$ cat config.mk
export PLATFORM = ihp-sg13g2
export DESIGN_NAME = xs3_bcd_stream_conv
export DESIGN_NICKNAME = d
export VERILOG_FILES = /design/src/rtl/xs3_bcd_stream_conv.sv
export SDC_FILE = /design/constraint.sdc
export NUM_CORES = 1
export LEC_CHECK = 0
export ABC_AREA = 1
export BUFFER_PORTS_ARGS = -buffer_cell sg13g2_buf_2
export CAP_MARGIN = 25
export CORE_AREA = 18 18 147 86
export CTS_CLUSTER_DIAMETER = 80
export DETAILED_ROUTE_END_ITERATION = 8
export DIE_AREA = 0 0 165 104
export GPL_TIMING_DRIVEN = 1
export HOLD_SLACK_MARGIN = 0.1
export PLACE_DENSITY = 0.67
export SYNTH_ARGS = -nofsm -noshare
export SYNTH_HDL_FRONTEND = slang
export SYNTH_SLANG_ARGS = --single-unit
export TNS_END_PERCENT = 1
$ cat constraint.sdc
create_clock -name clk -period 2.2 [get_ports clk]
set_input_delay 0.44 -clock clk [delete_from_list [all_inputs] [get_ports clk]]
set_output_delay 0.44 -clock clk [all_outputs]
set_load 0.1 [all_outputs]
$ cat src/rtl/xs3_bcd_stream_conv.sv
// Multi-digit excess-3 <-> BCD stream converter, one digit per clock, valid/ready on both sides.
// Optional per-digit range check: define XS3_CONV_ERR_EN.
module xs3_bcd_stream_conv #(
  parameter int DIGITS = 4
) (
  input  logic                clk,
  input  logic                rst_n,
  input  logic                in_valid,
  output logic                in_ready,
  input  logic                in_mode,
  input  logic [4*DIGITS-1:0] in_data,
  output logic                out_valid,
  input  logic                out_ready,
  output logic [4*DIGITS-1:0] out_data,
  output logic [DIGITS-1:0]   out_err
);

  localparam int W  = 4 * DIGITS;
  localparam int CW = (DIGITS > 1) ? $clog2(DIGITS) : 1;
  localparam logic [CW-1:0] LAST = CW'(DIGITS - 1);

  typedef enum logic [1:0] {
    IDLE,
    CONV,
    DONE
  } state_t;

  state_t        state;
  logic [CW-1:0] cnt;
  logic [W-1:0]  work_data;
  logic [W-1:0]  next_data;
  logic          work_mode;
  logic [3:0]    cur_digit;
  logic [3:0]    res_digit;
  logic          accept;

`ifdef XS3_CONV_ERR_EN
  logic [DIGITS-1:0] work_err;
  logic [DIGITS-1:0] next_err;
  logic              digit_bad;
`endif

  // DONE can hand off directly to a new word when the result leaves in the same cycle.
  assign in_ready = rst_n && ((state == IDLE) || ((state == DONE) && out_ready));
  assign accept   = in_valid && in_ready;

  always_comb begin
    cur_digit = '0;
    for (int i = 0; i < DIGITS; i++) begin
      if (CW'(i) == cnt) cur_digit = work_data[4*i +: 4];
    end
  end

  always_comb begin
    res_digit = work_mode ? (cur_digit + 4'd3) : (cur_digit - 4'd3);
`ifdef XS3_CONV_ERR_EN
    digit_bad = work_mode ? (cur_digit > 4'd9)
                          : ((cur_digit < 4'd3) || (cur_digit > 4'd12));
    if (digit_bad) res_digit = 4'hF;
`endif
  end

  always_comb begin
    next_data = work_data;
    for (int i = 0; i < DIGITS; i++) begin
      if (CW'(i) == cnt) next_data[4*i +: 4] = res_digit;
    end
  end

`ifdef XS3_CONV_ERR_EN
  always_comb begin
    next_err = work_err;
    for (int i = 0; i < DIGITS; i++) begin
      if (CW'(i) == cnt) next_err[i] = digit_bad;
    end
  end
`else
  assign out_err = '0;
`endif

  always_ff @(posedge clk) begin
    if (!rst_n) begin
      state     <= IDLE;
      cnt       <= '0;
      work_data <= '0;
      work_mode <= 1'b0;
      out_valid <= 1'b0;
      out_data  <= '0;
`ifdef XS3_CONV_ERR_EN
      work_err  <= '0;
      out_err   <= '0;
`endif
    end else begin
      if (accept) begin
        work_data <= in_data;
        work_mode <= in_mode;
        cnt       <= '0;
        state     <= CONV;
`ifdef XS3_CONV_ERR_EN
        work_err  <= '0;
`endif
      end
      case (state)
        IDLE: ;
        CONV: begin
          work_data <= next_data;
`ifdef XS3_CONV_ERR_EN
          work_err  <= next_err;
`endif
          if (cnt == LAST) begin
            out_data  <= next_data;
`ifdef XS3_CONV_ERR_EN
            out_err   <= next_err;
`endif
            out_valid <= 1'b1;
            state     <= DONE;
          end else begin
            cnt <= cnt + 1'b1;
          end
        end
        DONE: begin
          if (out_ready) begin
            out_valid <= 1'b0;
            if (!in_valid) state <= IDLE;
          end
        end
        default: state <= IDLE;
      endcase
    end
  end

endmodule

==> results of run 1 <==
flip-flops by register name (all words and copies together), names as in the netlist:
| register | flops |
|---|---|
| work_mode | 1 |
| work_data | 16 |
| out_data | 16 |
| cnt | 2 |
| out_valid | 1 |
| state | 2 |
report_power, final:
| part | total (uW) | internal, uW | switching (uW) |
|---|---|---|---|
| registers | 984 | 968 | 15.6 |
| clock network | 313 | 153 | 160 |
| logic | 179 | 55.7 | 123 |
area by class of cell:
type	instances	share of cell area, %
clock inverters	2	0.244
multi-input cells	171	34.9
inverters	25	3.30
tie cells	42	6.83
clock buffers	9	2.93
repair buffers	52	10.0
flip-flops and latches	38	41.7
placed cells by master, fill, tap and decap left out:
cell       n
nand2_2    1
buf_1     14
nor3_1     4
a21oi_1   45
o21ai_1   26
a21o_1     2
nor2_1     6
nand3_1   14
inv_2      3
tiehi     38
a221oi_1   5
inv_1     23
a22oi_1   10
buf_2     38
inv_4      1
buf_4      9
dfrbpq_1  38
tielo      4
nor2_2     5
nor2b_1    4
nand2b_1   8
xnor2_1    4
nand2_1   37
kinds of logic after synthesis:
kind of cell | Yosys count | share of synthesized area (%)
xor gates and xnor gates | 4 | 1.58
DFF | 38 | 50.7
buffers and inverters | 37 | 6.43
AOI/OAI and AO/OA | 88 | 23.2
and+or+nand+nor | 79 | 17.7
other | 2 | 0.395
metal layers:
metal,vias up,wire length [um]
Metal3,28,4030
Metal1,1015,-
Metal4,5,139
Metal2,823,3810
Metal5,-,94
how the worst max path moves through the flow:
stage | to | from | cells after the start
detailed placement | cnt[0] | out_ready | 9
finish | work_data[7] | cnt[1] | 13
CTS | out_data[15] | cnt[1] | 12
global route | out_data[3] | cnt[1] | 12
floorplan | work_data[15] | rst_n | 8
global placement | cnt[0] | out_ready | 9
through the flow:
stage	hold slack (ns)	power, uW	util (%)	setup slack [ns]	instances
floorplan	0.265	1120	-	0.159	288
global placement	0.279	1170	52.2	0.623	328
detailed placement	0.289	1170	52.2	0.558	328
CTS	0.300	1480	54.0	0.586	339
global route	0.316	1530	54.0	0.383	339
finish	0.295	1480	54.0	0.578	339
worst min-delay path, stage by stage, from the launching register on:
cell      delay [ns]
dfrbpq_1        0.18
inv_1           0.03
a21oi_1         0.05
==> flow_summary.ini, run 1 <==
[outcome]
status = completed

[global_routing]
use_metal3_pct = 12.3
gr-usage-metal2_pct = 15.4
grt_start_max_net_pins = 9
metal4_usage_pct = 0
grt_first_pass_wirelength_mm = 12.9
track_usage_pct = 6.87
grt_pass1_vias = 2040
antenna_found_initial = 0
grt_overflow_total = 0
top_usage_layer = Metal2

[timing]
period_minus_slack_ns = 1.62
worstMarginPinSlew_ns = 0.244
setup_viol = 0
worst_clock_skew_ns = 0.00820
drv_fanout = 0
max_slew_margin_pct = 90.3
rsz0062_at_grt = false
drv_slew = 0
finalHoldViolCount = 0
fin_setup_tns_ns = 0
finalCritPeriodShare_pct = 73.7
max_freq_mhz = 617

[floorplanning]
die_h_um = 104
num_rows = 17
dieArea_sq_um = 17200
io_pins = 43
core_area_sq_um = 8270
taps = 0
initial_utilization_pct = 44.4
die_w_um = 165

[layout]
seq_area_sq_um = 1860
final_area_sq_um = 4460
drive_gt1_share_pct = 16.8
diodes = 0
final_nets = 360
synthToLayoutAreaGrowth_pct = 21.5
multi_input_area_sq_um = 1560
nFillCells = 504

[detailed_routing]
antenna_left = 0
vias_per_cell = 5.52
first_iter_violations = 139
wl_per_cell_um = 23.8
first_pass_iters = 4
drc = 0
dr_total_vias = 1871
wl_mm = 8.07

[logic_synthesis]
ys_types = 22
ys_top_cells_by_count = a21oi_1 (45), dfrbpq_1 (38), nand2_1 (37), o21ai_1 (26), inv_1 (21)
synth-seq-cells = 38
yosysTopAreaCellShare_pct = 50.7
synthCells = 248
netlist_area_sq_um = 3670
synth_area_leaders = dfrbpq_1 (51%), a21oi_1 (11%), nand2_1 (7.3%), o21ai_1 (6.4%), nand3_1 (3.5%)
synth-seq-area-share_pct = 50.7
yosysTopAreaCell = dfrbpq_1
yosysWarnings = 1
yosys.cell_count.top_type = a21oi_1
synth_ff_type = dfrbpq_1
avgSynthCellArea_sq_um = 14.8

[worst_hold_path]
hold_class = flop to flop
hold_start = out_data[12]
holdPathStages = 2
hold_path_end = out_data[12]

[power]
leakage_uw = 0.250
pwr_density_cell_nw_per_um2 = 331
ir_drop_v = 0.00412

[setup_path]
arrival_ns = 1.72
ff2ff_path_depth = 13
path_class = flop to flop
critPathTopFamily = simple AND/OR/NAND/NOR gates
worstSetupStartpointType = flop
path_cells = inv_1, nor2_2, buf_1, nand2_1, o21ai_1, nor2_1, xnor2_1, nand2_2, nand2_1, nand2_1, nand3_1, nand3_1, a21oi_1
timing.critical_path.mode_cell = nand2_1
r2r-end = work_data[7]
rr_startpoint = cnt[1]
slowest_delay_ns = 0.27
ff2ff_setup_slack_ns = 0.58
worst_path_max_delay_cell = dfrbpq_1
cp.required_ns = 2.30
worst-path-buf-inv = 2
cp-end-kind = flop
crit_path_max_fanout = 7

[place]
dp_hpwl_mm = 6.44
place_area_sq_um = 4320
port_buffers = 38
place.gp.congestion = 0.494

[cts]
ctsHoldBuffers = 0
post-cts-setup-buffers = 0
post_cts_resized = 0
path_clk_slew_ns = 0.04
clockBufferDepth = 2
htreeDepth = 3
cts_sinks = 38
insertion_delay_ns = 0.23
numCtsBuffers = 9
cts_tree = built
cts_root_buf = buf_4

[job]
maxCapViolations = 0
Power figures use the tool's default switching activity.
==> run 2: changes to the inputs <==
--- a/config.mk
+++ b/config.mk
@@ -5,7 +5,7 @@
 export SDC_FILE = /design/constraint.sdc
 export NUM_CORES = 1
 export LEC_CHECK = 0
-export ABC_AREA = 1
+export ABC_AREA = 0
 export BUFFER_PORTS_ARGS = -buffer_cell sg13g2_buf_2
 export CAP_MARGIN = 25
 export CORE_AREA = 18 18 147 86
==> constraint.sdc (replaced) <==
create_clock -name clk -period 1.6 [get_ports clk]
set_input_delay 0.32 -clock clk [delete_from_list [all_inputs] [get_ports clk]]
set_output_delay 0.32 -clock clk [all_outputs]
set_load 0.1 [all_outputs]
==> run 2 against run 1 <==
Non-clock buffer count is 6 higher. Core utilization is 0.40 points lower. Power is 35% higher. Synthesized cell count is 12% lower. Cell area is 0.73% lower. Wire length is 13% lower. Final cell count is 8.3% lower.
==> flow_summary.ini, run 2 <==
[layout]
nFillCells = 497
synthToLayoutAreaGrowth_pct = 20.9
drive_gt1_share_pct = 16.1
final_common_cell = buf_2
diodes = 0
final_nets = 332
top_regs = out_data (16), work_data (16)
layout_common_cells = buf_2 (40), nand2_1 (38), dfrbpq_1 (38), tiehi (38), a21oi_1 (32)
utilization_pct = 53.6

[floorplanning]
io_pins = 43
initial_utilization_pct = 44.3
die_w_um = 165
num_rows = 17
taps = 0
dieArea_sq_um = 17200
core_area_sq_um = 8270
die_h_um = 104

[place]
port_buffers = 38
dp_slack_ns = 0.148
dp_hpwl_mm = 5.70
place.gp.congestion = 0.500

[detailed_routing]
drc = 0
antenna_left = 0
first_iter_violations = 114
dr_total_vias = 1687
vias_per_cell = 5.42
wl_per_cell_um = 22.6
wl_mm = 7.02
first_pass_iters = 4

[timing]
whs_ns = 0.258
drv_fanout = 0
drv_slew = 0
fin_setup_tns_ns = 0
worst_clock_skew_ns = 0.00533
max_slew_margin_pct = 89.4
period_minus_slack_ns = 1.47
finalHoldViolCount = 0
worstMarginPinSlew_ns = 0.265
max_freq_mhz = 678
setup_viol = 0
rsz0062_at_grt = false
worst_slack_ns = 0.126
finalCritPeriodShare_pct = 92.2

[logic_synthesis]
synthCells = 218
synth-seq-cells = 38
synth-seq-area-share_pct = 50.8
ys_types = 25
netlist_area_sq_um = 3660
avgSynthCellArea_sq_um = 16.8
ys_top_cells_by_count = dfrbpq_1 (38), nand2_1 (38), a21oi_1 (32), o21ai_1 (18), nor2_1 (16)
synth_ff_type = dfrbpq_1
synth_area_leaders = dfrbpq_1 (51%), a21oi_1 (7.9%), nand2_1 (7.5%), mux4_1 (5.2%), o21ai_1 (4.5%)
yosysWarnings = 1
yosysTopAreaCellShare_pct = 50.8
yosysTopAreaCell = dfrbpq_1

[setup_path]
cp-startpoint = cnt[0]
worstSetupStartpointType = flop
cp.required_ns = 1.71
cp-end-kind = flop
rr_startpoint = cnt[0]
crit_path_max_fanout = 7
path_class = flop to flop
arrival_ns = 1.58

[outcome]
status = completed

[power]
ir_drop_v = 0.00287
pwr_density_cell_nw_per_um2 = 450
leakage_uw = 0.253
total_power_uw = 1990

[worst_hold_path]
hold_class = primary input to flop
hold_start = in_mode

[cts]
post-cts-setup-buffers = 0
cts_root_buf = buf_4
numCtsBuffers = 9
clockBufferDepth = 2
htreeDepth = 3
path_clk_slew_ns = 0.04
post_cts_resized = 0
insertion_delay_ns = 0.23
cts_sinks = 38
cts_tree = built
ctsHoldBuffers = 0

[global_routing]
antenna_found_initial = 0
grt_first_pass_wirelength_mm = 11.3
grt_start_max_net_pins = 9
track_usage_pct = 5.90
grt_pass1_vias = 1842
grt_overflow_total = 0

[job]
maxCapViolations = 0
## run 2: changes by cell type in the layout (fill, tap and decap cells not counted), sizes merged, moves of 6 or more
| cell | before | now |
|---|---|---|
| o21ai | 26 | 18 |
| a21oi | 45 | 32 |
| buf | 61 | 67 |
| nand3 | 14 | 1 |
| inv | 27 | 4 |
## run 2: path summary, 6_finish.rpt
kind	end	slack [ns]	cells after the start
setup reg to reg	work_data[2]	0.13	6
hold reg to reg	out_data[2]	0.30	2
setup / recovery	work_data[2]	0.13	6
hold / removal	work_mode	0.26	3
## run 2: final cells by class
type	count	area [sq um]	area share, %
clock inverter	2	10.9	0.246
tie	42	305	6.89
inverter	2	10.9	0.246
sequential	38	1860	42.0
timing repair buffer	58	494	11.1
multi-input combinational	160	1610	36.5
clock buffer	9	131	2.95
## run 2: power by group
part	switching (uW)	total, uW	internal (uW)
Sequential	29.0	1350	1330
Combinational	121	212	91.8
Clock	213	423	210
## run 2: logic make-up (layout without fill, tap and decap cells)
family                    after synthesis  after routing  synth area share (%)
muxes                                   7              7                  6.24
AOI/OAI and AO/OA                      69             69                  18.7
buffers and inverters                  18             71                  4.66
and+or+nand+nor                        77             77                  16.4
DFF                                    38             38                  50.8
other                                   2             42                 0.396
xor gates and xnor gates                7              7                  2.78
## run 2: worst max-delay path: stages, from the launching register on
cell and delay [ns]:
dfrbpq_1 0.35, mux4_1 0.31, or2_1 0.13, mux2_1 0.13, xnor2_1 0.21, a21o_1 0.17, a21oi_1 0.06
## run 2: routing by layer
layer | track usage (%) | wire length, um | vias to the layer above
Metal1 | - | - | 931
Metal2 | 13.5 | 3500 | 754
Metal3 | 10.5 | 3490 | 2
Metal4 | 0 | 24 | 0
Metal5 | 0 | 0 | -
## run 2: metrics by stage
step,cell area [sq um],instances
after floorplan,3950,258
after global placement,4290,300
after detailed placement,4290,300
after CTS,4430,311
after global routing,4430,311
final,4430,311
